--- src/rtl/core_pkg.sv ---
// Shared types and widths for the RV32 core: datapath widths, ALU/forward/result encodings,
// and the ID/EX pipeline record.
package core_pkg;

  localparam int XLEN   = 32;
  localparam int REG_AW = 5;

  typedef enum logic [2:0] {
    ALU_ADD = 3'b000,
    ALU_SUB = 3'b001,
    ALU_AND = 3'b010,
    ALU_OR  = 3'b011,
    ALU_SLT = 3'b101
  } alu_op_e;

  typedef enum logic [1:0] {
    FWD_REG = 2'b00,
    FWD_WB  = 2'b01,
    FWD_MEM = 2'b10
  } fwd_sel_e;

  typedef enum logic [1:0] {
    RES_ALU = 2'b00,
    RES_MEM = 2'b01,
    RES_PC4 = 2'b10
  } result_src_e;

  // Everything the execute stage keeps from decode; an all-zero record is a bubble.
  typedef struct packed {
    logic [XLEN-1:0]   rd1;
    logic [XLEN-1:0]   rd2;
    logic [XLEN-1:0]   pc;
    logic [XLEN-1:0]   pc_plus4;
    logic [XLEN-1:0]   imm_ext;
    logic [REG_AW-1:0] rs1;
    logic [REG_AW-1:0] rs2;
    logic [REG_AW-1:0] rd;
    logic              reg_write;
    logic              mem_write;
    logic              jump;
    logic              branch;
    logic              alu_src;
    logic [1:0]        result_src;
    logic [2:0]        alu_control;
  } id_ex_t;

endpackage

--- src/rtl/fwd_mux.sv ---
// 3:1 operand select for the execute stage: register value, WB result or MEM ALU result.
// The reserved select code falls back to the register value.
module fwd_mux
  import core_pkg::*;
(
  input  logic [1:0]      sel,
  input  logic [XLEN-1:0] reg_val,
  input  logic [XLEN-1:0] wb_val,
  input  logic [XLEN-1:0] mem_val,
  output logic [XLEN-1:0] out_val
);

  // Operand select
  always_comb begin
    out_val = reg_val;
    case (sel)
      FWD_WB:  out_val = wb_val;
      FWD_MEM: out_val = mem_val;
      default: out_val = reg_val;
    endcase
  end

endmodule

--- src/rtl/id_ex_stage.sv ---
// ID/EX pipeline register plus execute-side operand forwarding and branch/jump resolution.
// Forwarding from MEM/WB is built only when IDEX_FORWARD_EN is defined.
module id_ex_stage
  import core_pkg::*;
(
  input  logic              clk,
  input  logic              rst,
  input  logic              StallE,
  input  logic              FlushE,
  input  logic [XLEN-1:0]   RD1D,
  input  logic [XLEN-1:0]   RD2D,
  input  logic [XLEN-1:0]   PCD,
  input  logic [XLEN-1:0]   PCPlus4D,
  input  logic [XLEN-1:0]   ImmExtD,
  input  logic [REG_AW-1:0] Rs1D,
  input  logic [REG_AW-1:0] Rs2D,
  input  logic [REG_AW-1:0] RdD,
  input  logic              RegWriteD,
  input  logic              MemWriteD,
  input  logic              JumpD,
  input  logic              BranchD,
  input  logic              ALUSrcD,
  input  logic [1:0]        ResultSrcD,
  input  logic [2:0]        ALUControlD,
  input  logic [1:0]        ForwardAE,
  input  logic [1:0]        ForwardBE,
  input  logic [XLEN-1:0]   ALUResultM,
  input  logic [XLEN-1:0]   ResultW,
  input  logic              ZeroE,
  output logic [XLEN-1:0]   SrcAE,
  output logic [XLEN-1:0]   SrcBE,
  output logic [2:0]        ALUControlE,
  output logic [XLEN-1:0]   WriteDataE,
  output logic [XLEN-1:0]   PCTargetE,
  output logic [XLEN-1:0]   PCPlus4E,
  output logic [REG_AW-1:0] Rs1E,
  output logic [REG_AW-1:0] Rs2E,
  output logic [REG_AW-1:0] RdE,
  output logic              RegWriteE,
  output logic              MemWriteE,
  output logic [1:0]        ResultSrcE,
  output logic              PCSrcE
);

  id_ex_t            d_s;
  id_ex_t            ex_r;
  logic [1:0]        fwd_sel_a_s;
  logic [1:0]        fwd_sel_b_s;
  logic [XLEN-1:0]   fwd_wb_s;
  logic [XLEN-1:0]   fwd_mem_s;
  logic [XLEN-1:0]   fwd_a_s;
  logic [XLEN-1:0]   fwd_b_s;

  // Gather decode-side fields into one record
  always_comb begin
    d_s             = '0;
    d_s.rd1         = RD1D;
    d_s.rd2         = RD2D;
    d_s.pc          = PCD;
    d_s.pc_plus4    = PCPlus4D;
    d_s.imm_ext     = ImmExtD;
    d_s.rs1         = Rs1D;
    d_s.rs2         = Rs2D;
    d_s.rd          = RdD;
    d_s.reg_write   = RegWriteD;
    d_s.mem_write   = MemWriteD;
    d_s.jump        = JumpD;
    d_s.branch      = BranchD;
    d_s.alu_src     = ALUSrcD;
    d_s.result_src  = ResultSrcD;
    d_s.alu_control = ALUControlD;
  end

  // Pipeline register: reset and flush both load a bubble, and win over stall
  always_ff @(posedge clk) begin
    if (rst) begin
      ex_r <= '0;
    end else if (FlushE) begin
      ex_r <= '0;
    end else if (StallE) begin
      ex_r <= ex_r;
    end else begin
      ex_r <= d_s;
    end
  end

`ifdef IDEX_FORWARD_EN
  assign fwd_sel_a_s = ForwardAE;
  assign fwd_sel_b_s = ForwardBE;
  assign fwd_wb_s    = ResultW;
  assign fwd_mem_s   = ALUResultM;
`else
  // Without forwarding the hazard unit stalls on every RAW hazard, so the
  // forwarding inputs are deliberately left unconnected.
  logic unused_fwd_s;
  assign unused_fwd_s = &{1'b0, ForwardAE, ForwardBE, ALUResultM, ResultW};
  assign fwd_sel_a_s  = FWD_REG;
  assign fwd_sel_b_s  = FWD_REG;
  assign fwd_wb_s     = '0;
  assign fwd_mem_s    = '0;
`endif

  fwd_mux u_fwd_a (
    .sel     (fwd_sel_a_s),
    .reg_val (ex_r.rd1),
    .wb_val  (fwd_wb_s),
    .mem_val (fwd_mem_s),
    .out_val (fwd_a_s)
  );

  fwd_mux u_fwd_b (
    .sel     (fwd_sel_b_s),
    .reg_val (ex_r.rd2),
    .wb_val  (fwd_wb_s),
    .mem_val (fwd_mem_s),
    .out_val (fwd_b_s)
  );

  assign SrcAE       = fwd_a_s;
  assign WriteDataE  = fwd_b_s;
  assign SrcBE       = ex_r.alu_src ? ex_r.imm_ext : fwd_b_s;
  // Target wraps modulo 2^XLEN; carry out is dropped
  assign PCTargetE   = ex_r.pc + ex_r.imm_ext;
  assign PCSrcE      = ex_r.jump | (ex_r.branch & ZeroE);
  assign ALUControlE = ex_r.alu_control;
  assign PCPlus4E    = ex_r.pc_plus4;
  assign Rs1E        = ex_r.rs1;
  assign Rs2E        = ex_r.rs2;
  assign RdE         = ex_r.rd;
  assign RegWriteE   = ex_r.reg_write;
  assign MemWriteE   = ex_r.mem_write;
  assign ResultSrcE  = ex_r.result_src;

endmodule
--- config.mk ---
export PLATFORM = ihp-sg13g2
export DESIGN_NAME = id_ex_stage
export DESIGN_NICKNAME = d
export VERILOG_FILES = /design/src/rtl/core_pkg.sv /design/src/rtl/fwd_mux.sv /design/src/rtl/id_ex_stage.sv
export SDC_FILE = /design/constraint.sdc
export NUM_CORES = 1
export LEC_CHECK = 0
export ABC_CLOCK_PERIOD_IN_PS = 4070
export BUFFER_PORTS_ARGS = -buffer_cell sg13g2_buf_2
export CAP_MARGIN = 40
export CORE_ASPECT_RATIO = 1.2
export CORE_UTILIZATION = 50
export CTS_BUF_LIST = sg13g2_buf_4 sg13g2_buf_8 sg13g2_buf_16
export CTS_CLUSTER_SIZE = 7
export DETAILED_ROUTE_END_ITERATION = 16
export PLACE_DENSITY = 0.78
export SLEW_MARGIN = 20
export SYNTH_ARGS = -nofsm -noshare
export SYNTH_HDL_FRONTEND = slang
export SYNTH_HIERARCHICAL = 1
export SYNTH_SLANG_ARGS = --single-unit
--- constraint.sdc ---
create_clock -name clk -period 4.07 [get_ports clk]
set_input_delay 0.2035 -clock clk [delete_from_list [all_inputs] [get_ports clk]]
set_output_delay 0.2035 -clock clk [all_outputs]
set_load 0.01 [all_outputs]
# After elaboration in Yosys (flattened, before gate mapping)
# Cells that the tools add are included.
# Widths: inputs -> output; s select.
# word_totals
regBits,185
in_bits,258
out_inout_bits,183
elab_cells,20
# op_classes
n_addsub,1
n_mux,1
bitwise,2
reduce_logical,1
# op_table
op,n
$add 32x32->32,1
$mux 32,1
$reduce_or 2->1,1
$and 1x1->1,1
$or 1x1->1,1

# Logic depth before layout (Yosys ltp)
# Gate-level depths: netlist of the first run.
# depth
word_depth,2
depth_mapped,14
mapped_depth_nobuf,12

# Hierarchy
# The synthesis of the first run kept the hierarchy.
# modules_own_cells
module,instances,cells_each,area_per_inst_um2,seq_area_each_um2
id_ex_stage,1,1197,18470.4,9062.9
fwd_mux,2,107,2102.9,0.0

# Least setup slack after synthesis of the first run
# OpenSTA, ideal clock, no wires.
# synth_path
path_type,register to output
from,register ex_r[42] (netlist name)
to,output port PCTargetE[31]
arrival_ns,1.783
slack_ns,2.083
path_stages_with_launch,15
path_buffers,2
cell_sequence,dfrbpq_1 -> buf_2 -> a22oi_1 -> or2_1 -> buf_1 -> a221oi_1 -> o21ai_1 -> or2_1 -> a221oi_1 -> or4_2 -> nand4_1 -> a21oi_1 -> nor2b_2 -> a221oi_1 -> nand3_1
# synth_via
elab_chain_cells,1
# synth_rtl
element,line,text
from (decl),id_ex_stage.sv:46,id_ex_t ex_r;
from (signal assigned),id_ex_stage.sv:81,ex_r <= ex_r;
from (signal assigned),id_ex_stage.sv:83,ex_r <= d_s;
$add 32x32->32,id_ex_stage.sv:123,assign PCTargetE = ex_r.pc + ex_r.imm_ext;
to (decl),id_ex_stage.sv:34,"output logic [XLEN-1:0] PCTargetE,"
# Every way passes these cells.

# Worst setup path after layout of the first run
# layout_path
from,register ex_r[25] (netlist name)
to,output port PCTargetE[31]
# The elaborated chain is that of the path after synthesis.

==> results.md, run 1 <==
| Quantity | Value | Unit |
| --- | --- | --- |
| Worst-path maximum fanout | 5 | - |
| Leakage power figure | 1100 | nW |
| Internal | 4.06 | mW |
| Area of the die | 61,500 | um^2 |
| Overall Global Routing Usage | 0.119 | - |
| Violated checks | max-fanout violations | - |
| Multiplexer area fraction after synthesis | 0.180 | - |
| DRT Wirelength | 56,500 | um |
| Placeable core area | 44,700 | um^2 |
| Number of CTS-inserted buffers | 49 | - |
| Clock tree from TritonCTS | done | - |
| Warning count from the yosys run | 5 | - |
| Combinational family with the most area after synthesis | simple AND/OR/NAND/NOR gates | - |
| Fraction of power spent switching nets | 0.187 | - |
| Wire length per cell after detailed routing | 25.6 | um |
| Post-synthesis cell area | 22,700 | um^2 |
| Top-level port count | 441 | - |
| Drt initial violations | 794 | - |
| Via-per-instance ratio | 5.37 | - |
| Status | finished, violations left | - |
| Worst Setup Path Type | flop to output pin | - |
| Weighted congestion at the end of routability-driven global placement | 0.578 | - |
| Mapped Cells | 1,411 | - |
| Kind of capture point of the worst setup path | output pin | - |
| Number of cells on the worst reg-to-reg path | 3 | - |
| Slew at the pin closest to its max-slew limit | 0.448 | ns |
| Fraction of the mapped netlist area in simple logic gates | 0.180 | - |
| Antenna diode count | 0 | - |
| Maximum resistive drop on vdd | 2240 | uV |
| Worst Hold Depth | 3 | - |
| Number of remaining DRC errors | 0 | - |
| Share of total power in combinational logic | 0.131 | - |
| Area added between synthesis and finish | 35.9 | % |
| PostCTS Resize Cnt | 0 | - |
| Cell variety after synth | 37 | - |
| Horiz. Die Dim | 229 | um |
| Min-delay worst type | input port to flop | - |
| Clk sink count | 185 | - |
| Max-cap check violation count | 0 | - |
| Min cycle time layout | 2.92 | ns |
| Headroom to the max-slew limit | 0.821 | - |
| Die boundary height | 268 | um |
| Tightest hold margin | 0.0211 | ns |
| Number of max-slew violations in the final report | 0 | - |
| Maximum number of pins on one net before global-route repair | 65 | - |
| Unrepaired setup endpoints after global routing | no | - |
| Sequential power share | 0.513 | - |
| Wire length of the first global-routing pass | 85,300 | um |
| Clk root buf | sg13g2_buf_8 | - |
| Count of buffers inserted at the top-level ports | 372 | - |
| Switching Power | 0.934 | mW |
| Fraction of the mapped netlist area in compound gates | 0.111 | - |
| Number of storage elements in the synthesis netlist | 185 | - |
| Maximum level of the CTS H-tree | 5 | - |
| Post-synthesis share of cell area spent on xor and xnor gates | 0.0397 | - |
| Clock Tree Buf Depth | 3 | - |
| Fraction of layout cells with a size suffix above 1 | 0.200 | - |
| Latest clock arrival within the worst-skew pair | 0.37 | ns |
| Vias | 11,868 | - |
| Count of final hold-check violations | 0 | - |
| Number of rows created at floorplan | 61 | - |
| Net count of the finished layout | 2,462 | - |
| CP Launch Type | flop | - |
| Number of max-fanout violations in the final report | 1 | - |
| Most frequent cells in the layout | sg13g2_buf_2, sg13g2_mux2_1, sg13g2_nand2_1, sg13g2_a21oi_1, sg13g2_nand2b_1 | - |
| Antenna violations before repair | 0 | - |
| Post-route fraction of the period consumed by the critical path | 0.718 | - |
| Clock Skews | 0 | ns |
| Post-CTS repair timing setup buffer count | 0 | - |
| Arrival time of data at the critical path endpoint | 2.72 | ns |
| Power per Cell Area | 162 | nW/um^2 |
| TritonRoute pass-1 iters | 5 | - |
| Required time of the critical path | 3.87 | ns |
| Number of global-route vias before repair | 11,939 | - |
| Most frequent standard cell in the layout excluding fill and tap cells | sg13g2_buf_2 | - |
| Number of nets with antenna violations after routing | 0 | - |
| Initial Utilization | 0.507 | - |
| Well-Tap Cells | 0 | - |
| Clock Power Share | 0.356 | - |
| Half-perimeter wire length after placement | 41,100 | um |
| Clock transition at the registers of the reported paths | 0.03 | ns |
| Setup TNS | 0 | ns |
| GR Overflow Total | 0 | - |
| Fmax | 342 | MHz |
| Setup Viol. Count Final | 0 | - |
| Register area share after synthesis | 0.400 | - |
| Average cell area after synthesis | 16.1 | um^2 |
[path summary, 6_finish.rpt]
check                            start                   endpoint  slack (ns)
min                           RD2D[13]     ex_r[134]$_SDFFE_PP0N_        0.02
max reg2reg       ex_r[5]$_SDFFE_PP0N_       ex_r[5]$_SDFFE_PP0N_        3.12
min reg2reg  PCPlus4E[20]$_SDFFE_PP0N_  PCPlus4E[20]$_SDFFE_PP0N_        0.30
max              ex_r[25]$_SDFFE_PP0N_              PCTargetE[31]        1.15
[routing by layer]
metal   GRT usage  routed length [um]
Metal3      0.162               21700
Metal2      0.315               31200
Metal4     0.0114                3490
Metal5          0                  87
[cell families (layout without fill, tap and decap cells)]
family / Yosys count / in the layout
and+or+nand+nor: 491 / 491
AOI/OAI and AO/OA: 263 / 263
muxes: 224 / 224
DFF: 185 / 185
buffers and inverters: 184 / 667
xor gates and xnor gates: 62 / 62
other: 2 / 317
[final cells by class]
type,count,area [um^2]
fill,2070,13900
multi-input combinational,1040,11600
inverter,9,49.0
tie,317,2300
clock buffer,49,1500
timing repair buffer,602,6300
sequential,185,9060
clock inverter,7,38.1
[worst max-delay path, cell delays in order (launching register included)]
cell and delay [ns]:
sg13g2_dfrbpq_1 0.28, sg13g2_a22oi_1 0.18, sg13g2_o21ai_1 0.15, sg13g2_and4_1 0.18, sg13g2_a221oi_1 0.20, sg13g2_a221oi_1 0.36, sg13g2_o21ai_1 0.14, sg13g2_o21ai_1 0.06
sg13g2_nand4_1 0.20, sg13g2_a21oi_1 0.14, sg13g2_nor2b_2 0.07, sg13g2_a221oi_1 0.14, sg13g2_nand3_1 0.13, sg13g2_buf_2 0.12
[cells in the mapped netlist (all sizes together)]
cell type  number  area [um^2]
o21ai          29          263
inv             9         49.0
a21oi         205         1870
nor2b           7         70.8
nor2           36          261
nand3           7         63.5
nand2         210         1520
and4            1         14.5
nor4            1         10.9
mux2          224         4080
nand4           3         32.7
a21o           13          165
or4             3         45.4
tiehi           1         7.26
a221oi         11          160
and3            3         38.1
dfrbpq        185         9060
nand2b        187         1700
nor3            8         94.3
or2            15          142
buf           175         1970
or3             1         14.5
tielo           1         7.26
and2            9         81.6
xnor2          43          624
a22oi           5         54.2
xor2           19          276
[sequential cells by signal, indices dropped and copies added, names as in the netlist]
name / flops
ALUControlE: 3
MemWriteE: 1
Rs2E: 5
ResultSrcE: 2
Rs1E: 5
RdE: 5
ex_r: 131
PCPlus4E: 32
RegWriteE: 1
[what timing repair did]
action	CTS	global route
setup endpoints to repair	0	0
endpoints found under the hold margin	131	7
hold buffers	131	7
[stage by stage]
| stage | worst slack, ns | instances | total power [mW] | cell area, um^2 | util |
|---|---|---|---|---|---|
| global route | 0.831 | 2209 | 5.15 | 30800 | 0.689 |
| global placement | 1.56 | 2015 | 3.12 | 27000 | 0.605 |
| floorplan | 2.08 | 1726 | 2.95 | 25000 | - |
| CTS | 1.10 | 2202 | 4.98 | 30700 | 0.687 |
| finish | 1.15 | 2209 | 4.99 | 30800 | 0.689 |
| detailed placement | 1.51 | 2015 | 3.13 | 27000 | 0.605 |
[power groups by stage]
stage,combinational [mW],sequential (mW),clock [mW]
finish,0.655,2.56,1.78
global route,0.707,2.57,1.87
CTS,0.628,2.56,1.79
detailed placement,0.545,2.58,0
global placement,0.538,2.58,0
floorplan,0.387,2.56,0
Power figures use the tool's default switching activity.
==> run 2, diff against run 1 <==
--- a/config.mk
+++ b/config.mk
@@ -5,7 +5,7 @@
 export SDC_FILE = /design/constraint.sdc
 export NUM_CORES = 1
 export LEC_CHECK = 0
-export ABC_CLOCK_PERIOD_IN_PS = 4070
+export ABC_CLOCK_PERIOD_IN_PS = 3060
 export BUFFER_PORTS_ARGS = -buffer_cell sg13g2_buf_2
 export CAP_MARGIN = 40
 export CORE_ASPECT_RATIO = 1.2
==> constraint.sdc (replaced) <==
create_clock -name clk -period 3.06 [get_ports clk]
set_input_delay 0.153 -clock clk [delete_from_list [all_inputs] [get_ports clk]]
set_output_delay 0.153 -clock clk [all_outputs]
set_load 0.01 [all_outputs]
==> results.md, run 2 (synthesized netlist as in run 1, its figures left out) <==
| Quantity | Value | Unit |
| --- | --- | --- |
| Switching Power | 1.27 | mW |
| Overall Global Routing Usage | 0.123 | - |
| Clk root buf | sg13g2_buf_8 | - |
| Most frequent cells in the layout | sg13g2_buf_2, sg13g2_mux2_1, sg13g2_nand2_1, sg13g2_a21oi_1, sg13g2_nand2b_1 | - |
| Status | finished, violations left | - |
| Count of buffers inserted at the top-level ports | 372 | - |
| Clock Skews | 0 | ns |
| Post-route fraction of the period consumed by the critical path | 0.933 | - |
| Number of CTS-inserted buffers | 49 | - |
| Wire length per cell after detailed routing | 26.0 | um |
| Area added between synthesis and finish | 39.6 | % |
| Leakage power figure | 1070 | nW |
| Weighted congestion at the end of routability-driven global placement | 0.566 | - |
| Drt initial violations | 878 | - |
| Maximum number of pins on one net before global-route repair | 65 | - |
| Clock Tree Buf Depth | 3 | - |
| Violated checks | max-fanout violations | - |
| Half-perimeter wire length after placement | 41,200 | um |
| Slew at the pin closest to its max-slew limit | 0.481 | ns |
| Placeable core area | 44,700 | um^2 |
| Initial Utilization | 0.507 | - |
| Clock tree from TritonCTS | done | - |
| Setup Viol. Count Final | 0 | - |
| Latest clock arrival within the worst-skew pair | 0.38 | ns |
| Power per Cell Area | 212 | nW/um^2 |
| Top-level port count | 441 | - |
| Worst-path maximum fanout | 8 | - |
| Final Util | 0.708 | - |
| Number of rows created at floorplan | 61 | - |
| Total cell area at the placement stage | 27,000 | um^2 |
| Number of max-fanout violations in the final report | 1 | - |
| Clock Power Share | 0.355 | - |
| DRT Wirelength | 58,900 | um |
| Vias | 12,266 | - |
| Sequential power share | 0.508 | - |
| Most frequent standard cell in the layout excluding fill and tap cells | sg13g2_buf_2 | - |
| Number of nets with antenna violations after routing | 0 | - |
| Share of total power in combinational logic | 0.137 | - |
| Area of all placed cells without fillers | 31,700 | um^2 |
| Maximum resistive drop on vdd | 6930 | uV |
| Fraction of layout cells with a size suffix above 1 | 0.196 | - |
| Total power consumption of the routed design | 6.70 | mW |
| Antenna violations before repair | 0 | - |
| Arrival time of data at the critical path endpoint | 2.70 | ns |
| Clk sink count | 185 | - |
| GR Overflow Total | 0 | - |
| Unrepaired setup endpoints after global routing | yes | - |
| Worst Setup Path Type | flop to output pin | - |
| Number of max-slew violations in the final report | 0 | - |
| Antenna diode count | 0 | - |
| CP Launch Type | flop | - |
| PostCTS Resize Cnt | 0 | - |
| Number of global-route vias before repair | 12,327 | - |
| Horiz. Die Dim | 229 | um |
| Max FFs per register | 131 | - |
| Kind of capture point of the worst setup path | output pin | - |
| Register with the most flip-flops | ex_r | - |
| TritonRoute pass-1 iters | 5 | - |
| Required time of the critical path | 2.91 | ns |
| Fmax | 350 | MHz |
| Internal | 5.43 | mW |
| Well-Tap Cells | 0 | - |
| Fraction of power spent switching nets | 0.190 | - |
| Clock transition at the registers of the reported paths | 0.03 | ns |
| Via-per-instance ratio | 5.42 | - |
| Min cycle time layout | 2.86 | ns |
| Wire length of the first global-routing pass | 88,400 | um |
| Maximum level of the CTS H-tree | 5 | - |
| Count of final hold-check violations | 0 | - |
| Min-delay worst type | input port to flop | - |
| Die boundary height | 268 | um |
| Max-cap check violation count | 0 | - |
| Net count of the finished layout | 2,516 | - |
| Headroom to the max-slew limit | 0.808 | - |
| Area of the die | 61,500 | um^2 |
| Number of remaining DRC errors | 0 | - |
[run 2: final timing paths]
| kind | start | end | slack, ns | cells after the start |
|---|---|---|---|---|
| max | ex_r[29]$_SDFFE_PP0N_ | PCTargetE[31] | 0.20 | 13 |
| min | FlushE | ALUControlE[1]$_SDFFE_PP0N_ | 0.08 | 3 |
| max reg2reg | ex_r[54]$_SDFFE_PP0N_ | ex_r[54]$_SDFFE_PP0N_ | 2.47 | 2 |
| min reg2reg | PCPlus4E[31]$_SDFFE_PP0N_ | PCPlus4E[31]$_SDFFE_PP0N_ | 0.30 | 2 |
[run 2: final cells by class]
class	count	area, um^2
clock buffer	49	1500
tie	317	2300
clock inverter	7	38.1
timing repair buffer	656	7120
fill	2007	13100
sequential	185	9060
multi-input combinational	1040	11600
inverter	9	49.0
[run 2: power by group through the flow]
stage                     logic, mW  clock network (mW)  registers [mW]
final                         0.916                2.38            3.41
after CTS                     0.880                2.39            3.40
after global routing          0.988                2.51            3.41
after global placement        0.716                   0            3.43
after detailed placement      0.727                   0            3.43
after floorplan               0.515                   0            3.41
[run 2: what timing repair did]
action | 4_1_cts | 5_1_grt
endpoints found under the setup margin | 0 | 5
hold buffers | 185 | 0
hold endpoints to repair | 185 | 0
setup buffers | 0 | 5
[run 2: routing by layer]
layer	track usage	vias up	wire length, um
Metal4	0.0117	6	4150
Metal5	0	-	29
Metal3	0.171	486	22600
Metal1	-	6202	-
Metal2	0.326	5572	32000
[run 2: stage by stage]
| stage | hold WS [ns] | setup slack [ns] | cells | TNS [ns] |
|---|---|---|---|---|
| detailed placement | 0.292 | 0.543 | 2017 | 0 |
| global route | 0.0706 | -0.0790 | 2263 | -0.148 |
| global placement | 0.286 | 0.630 | 2017 | 0 |
| floorplan | 0.268 | 1.12 | 1726 | 0 |
| CTS | 0.0551 | 0.120 | 2258 | 0 |
| finish | 0.0827 | 0.204 | 2263 | 0 |
[run 2: critical path, cell delays in order, from the launching register on]
cell	delay, ns
sg13g2_dfrbpq_1	0.26
sg13g2_a221oi_1	0.24
sg13g2_o21ai_1	0.12
sg13g2_and4_1	0.13
sg13g2_a221oi_1	0.41
sg13g2_a221oi_1	0.21
sg13g2_buf_2	0.14
sg13g2_or4_2	0.23
sg13g2_nand4_1	0.10
sg13g2_a21oi_1	0.06
sg13g2_nor3_2	0.13
sg13g2_or4_1	0.12
sg13g2_nand3_1	0.08
sg13g2_buf_2	0.10
==> run 3, diff against run 2 <==
--- a/config.mk
+++ b/config.mk
@@ -8,12 +8,13 @@
 export ABC_CLOCK_PERIOD_IN_PS = 3060
 export BUFFER_PORTS_ARGS = -buffer_cell sg13g2_buf_2
 export CAP_MARGIN = 40
-export CORE_ASPECT_RATIO = 1.2
-export CORE_UTILIZATION = 50
+export CELL_PAD_IN_SITES_DETAIL_PLACEMENT = 1
+export CELL_PAD_IN_SITES_GLOBAL_PLACEMENT = 2
+export CORE_UTILIZATION = 34
 export CTS_BUF_LIST = sg13g2_buf_4 sg13g2_buf_8 sg13g2_buf_16
 export CTS_CLUSTER_SIZE = 7
 export DETAILED_ROUTE_END_ITERATION = 16
-export PLACE_DENSITY = 0.78
+export PLACE_DENSITY = 0.84
 export SLEW_MARGIN = 20
 export SYNTH_ARGS = -nofsm -noshare
 export SYNTH_HDL_FRONTEND = slang
==> results.md, run 3 (synthesized netlist as in run 1, its figures left out) <==
| Quantity | Value | Unit |
| --- | --- | --- |
| Setup TNS | 0 | ns |
| Unrepaired setup endpoints after global routing | no | - |
| Setup Viol. Count Final | 0 | - |
| Number of nets with antenna violations after routing | 0 | - |
| Vias | 11,545 | - |
| Min-delay worst type | input port to flop | - |
| Endpoint of the worst-slack reg-to-reg timing path | ALUControlE[1]$_SDFFE_PP0N_ | - |
| Wire length of the first global-routing pass | 94,200 | um |
| Worst-path maximum fanout | 5 | - |
| Via-per-instance ratio | 5.10 | - |
| Stage delay of the slowest cell on the critical path | 0.25 | ns |
| Clock tree from TritonCTS | done | - |
| Area added between synthesis and finish | 39.8 | % |
| Number of remaining DRC errors | 0 | - |
| Dominant cell type by count on the critical path | sg13g2_o21ai_1 | - |
| Total power consumption of the routed design | 6.72 | mW |
| Top-level port count | 441 | - |
| Number of global-route vias before repair | 12,613 | - |
| Latest clock arrival within the worst-skew pair | 0.38 | ns |
| Cells along the critical path | a22oi_1 > o21ai_1 > nand4_1 > o21ai_1 > a221oi_1 > o21ai_1 > a21oi_1 > o21ai_1 > a21oi_1 > nor3_2 > a21oi_1 > xnor2_1 > buf_2 | - |
| Status | finished, violations left | - |
| Wire length per cell after detailed routing | 27.8 | um |
| Clk sink count | 185 | - |
| Count of final hold-check violations | 0 | - |
| Horiz. Die Dim | 293 | um |
| CP Launch Type | flop | - |
| Hold EP | ResultSrcE[0]$_SDFFE_PP0N_ | - |
| Net count of the finished layout | 2,518 | - |
| Maximum resistive drop on vdd | 3800 | uV |
| Number of rows created at floorplan | 67 | - |
| Slack of the worst reg-to-reg path | 2.20 | ns |
| Reg-to-Reg Start | ALUControlE[1]$_SDFFE_PP0N_ | - |
| Hold Startpoint | StallE | - |
| Tightest hold margin | 0.0488 | ns |
| Maximum number of pins on one net before global-route repair | 65 | - |
| CP delay by family, top | compound AO/OA/AOI/OAI gates | - |
| Clock Tree Buf Depth | 3 | - |
| Kind of capture point of the worst setup path | output pin | - |
| Final Util | 0.486 | - |
| Initial Utilization | 0.347 | - |
| Worst Setup Path Type | flop to output pin | - |
| Number of max-slew violations in the final report | 0 | - |
| GR Overflow Total | 0 | - |
| Fraction of layout cells with a size suffix above 1 | 0.197 | - |
| Antenna violations before repair | 0 | - |
| Number of CTS-inserted buffers | 49 | - |
| Placeable core area | 65,300 | um^2 |
| Arrival time of data at the critical path endpoint | 2.58 | ns |
| Violated checks | max-fanout violations | - |
| Antenna diode count | 0 | - |
| Well-Tap Cells | 0 | - |
| Overall Global Routing Usage | 0.0951 | - |
| Die boundary height | 293 | um |
| Clock transition at the registers of the reported paths | 0.03 | ns |
| Count of filler cells inserted in the layout | 4,514 | - |
| Max-cap check violation count | 0 | - |
| Number of max-fanout violations in the final report | 1 | - |
| Required time of the critical path | 2.91 | ns |
| Max FFs per register | 131 | - |
| Area of the die | 86,000 | um^2 |
| Register with the most flip-flops | ex_r | - |
| Most frequent cells in the layout | sg13g2_buf_2, sg13g2_mux2_1, sg13g2_nand2_1, sg13g2_a21oi_1 | - |
| Weighted congestion at the end of routability-driven global placement | 0.569 | - |
| Headroom to the max-slew limit | 0.861 | - |
| Fmax | 367 | MHz |
| Leakage power figure | 2100 | nW |
| Power per Cell Area | 212 | nW/um^2 |
| Drt initial violations | 613 | - |
| Most frequent standard cell in the layout excluding fill and tap cells | sg13g2_buf_2 | - |
| Worst Hold Depth | 3 | - |
| Min cycle time layout | 2.73 | ns |
| Number of cells on the worst reg-to-reg path | 3 | - |
| Clk root buf | sg13g2_buf_8 | - |
| Count of buffers inserted at the top-level ports | 372 | - |
| Slew at the pin closest to its max-slew limit | 0.348 | ns |
| TritonRoute pass-1 iters | 4 | - |
| Buffering stage count on the worst path with inverters included | 1 | - |
| Worst path slowest cell | sg13g2_o21ai_1 | - |
| Clock Skews | 0 | ns |
| Maximum level of the CTS H-tree | 5 | - |
| DRT Wirelength | 63,000 | um |
| Post-route fraction of the period consumed by the critical path | 0.892 | - |
| Half-perimeter wire length after placement | 46,900 | um |
-- run 3: worst reg2reg max path, stage by stage, from the launching register on --
cell and delay (ns):
sg13g2_dfrbpq_1 0.19, sg13g2_nand2_1 0.08, sg13g2_a21oi_1 0.09, sg13g2_dlygate4sd3_1 0.39
-- run 3: per-layer routing --
layer,share of wire,vias to the layer above,routed length [um],GRT usage
Metal5,0.00022,-,14,0
Metal4,0.017,2,1050,0.00174
Metal3,0.41,135,26000,0.142
Metal2,0.57,5201,35900,0.247
Metal1,-,6207,-,-
-- run 3: repair_timing --
item                                    in CTS  in global routing
endpoints found under the setup margin       0                  4
endpoints found under the hold margin      185                  0
hold buffers                               187                  0
setup buffers                                0                  4
resized for setup                            0                  0
-- run 3: stage by stage --
| step | worst slack [ns] | instances | area [um^2] |
|---|---|---|---|
| 6_report | 0.332 | 2265 | 31700 |
| 5_1_grt | 0.101 | 2265 | 31700 |
| 4_1_cts | 0.0550 | 2261 | 31700 |
| 3_5_place_dp | 0.485 | 2018 | 27100 |
| 3_3_place_gp | 0.576 | 2018 | 27100 |
| 2_1_floorplan | 1.12 | 1726 | 25000 |
-- run 3: worst max path at each step --
stage,from,endpoint,cells past startpoint
after floorplan,ex_r[42]$_SDFFE_PP0N_,PCTargetE[31],14
after global placement,ex_r[25]$_SDFFE_PP0N_,PCTargetE[31],13
after detailed placement,ex_r[25]$_SDFFE_PP0N_,PCTargetE[31],13
after CTS,ex_r[25]$_SDFFE_PP0N_,PCTargetE[31],13
after global routing,ex_r[25]$_SDFFE_PP0N_,PCTargetE[22],13
final,ex_r[25]$_SDFFE_PP0N_,PCTargetE[22],13
-- run 3: cell type report --
cell class              instances  area (um^2)  area share
flip-flops and latches        185         9060       0.286
clock inverters                 7         38.1     0.00120
clock buffers                  49         1500      0.0474
tie cells                     317         2300      0.0725
repair buffers                658         7180       0.226
multi-input cells            1040        11600       0.365
inverters                       9         49.0     0.00154
-- run 3: power breakdown --
part,total [mW],internal (mW),switching [mW]
Combinational,0.922,0.513,0.409
Clock,2.39,1.56,0.827
Sequential,3.41,3.36,0.0463
Total,6.72,5.43,1.28
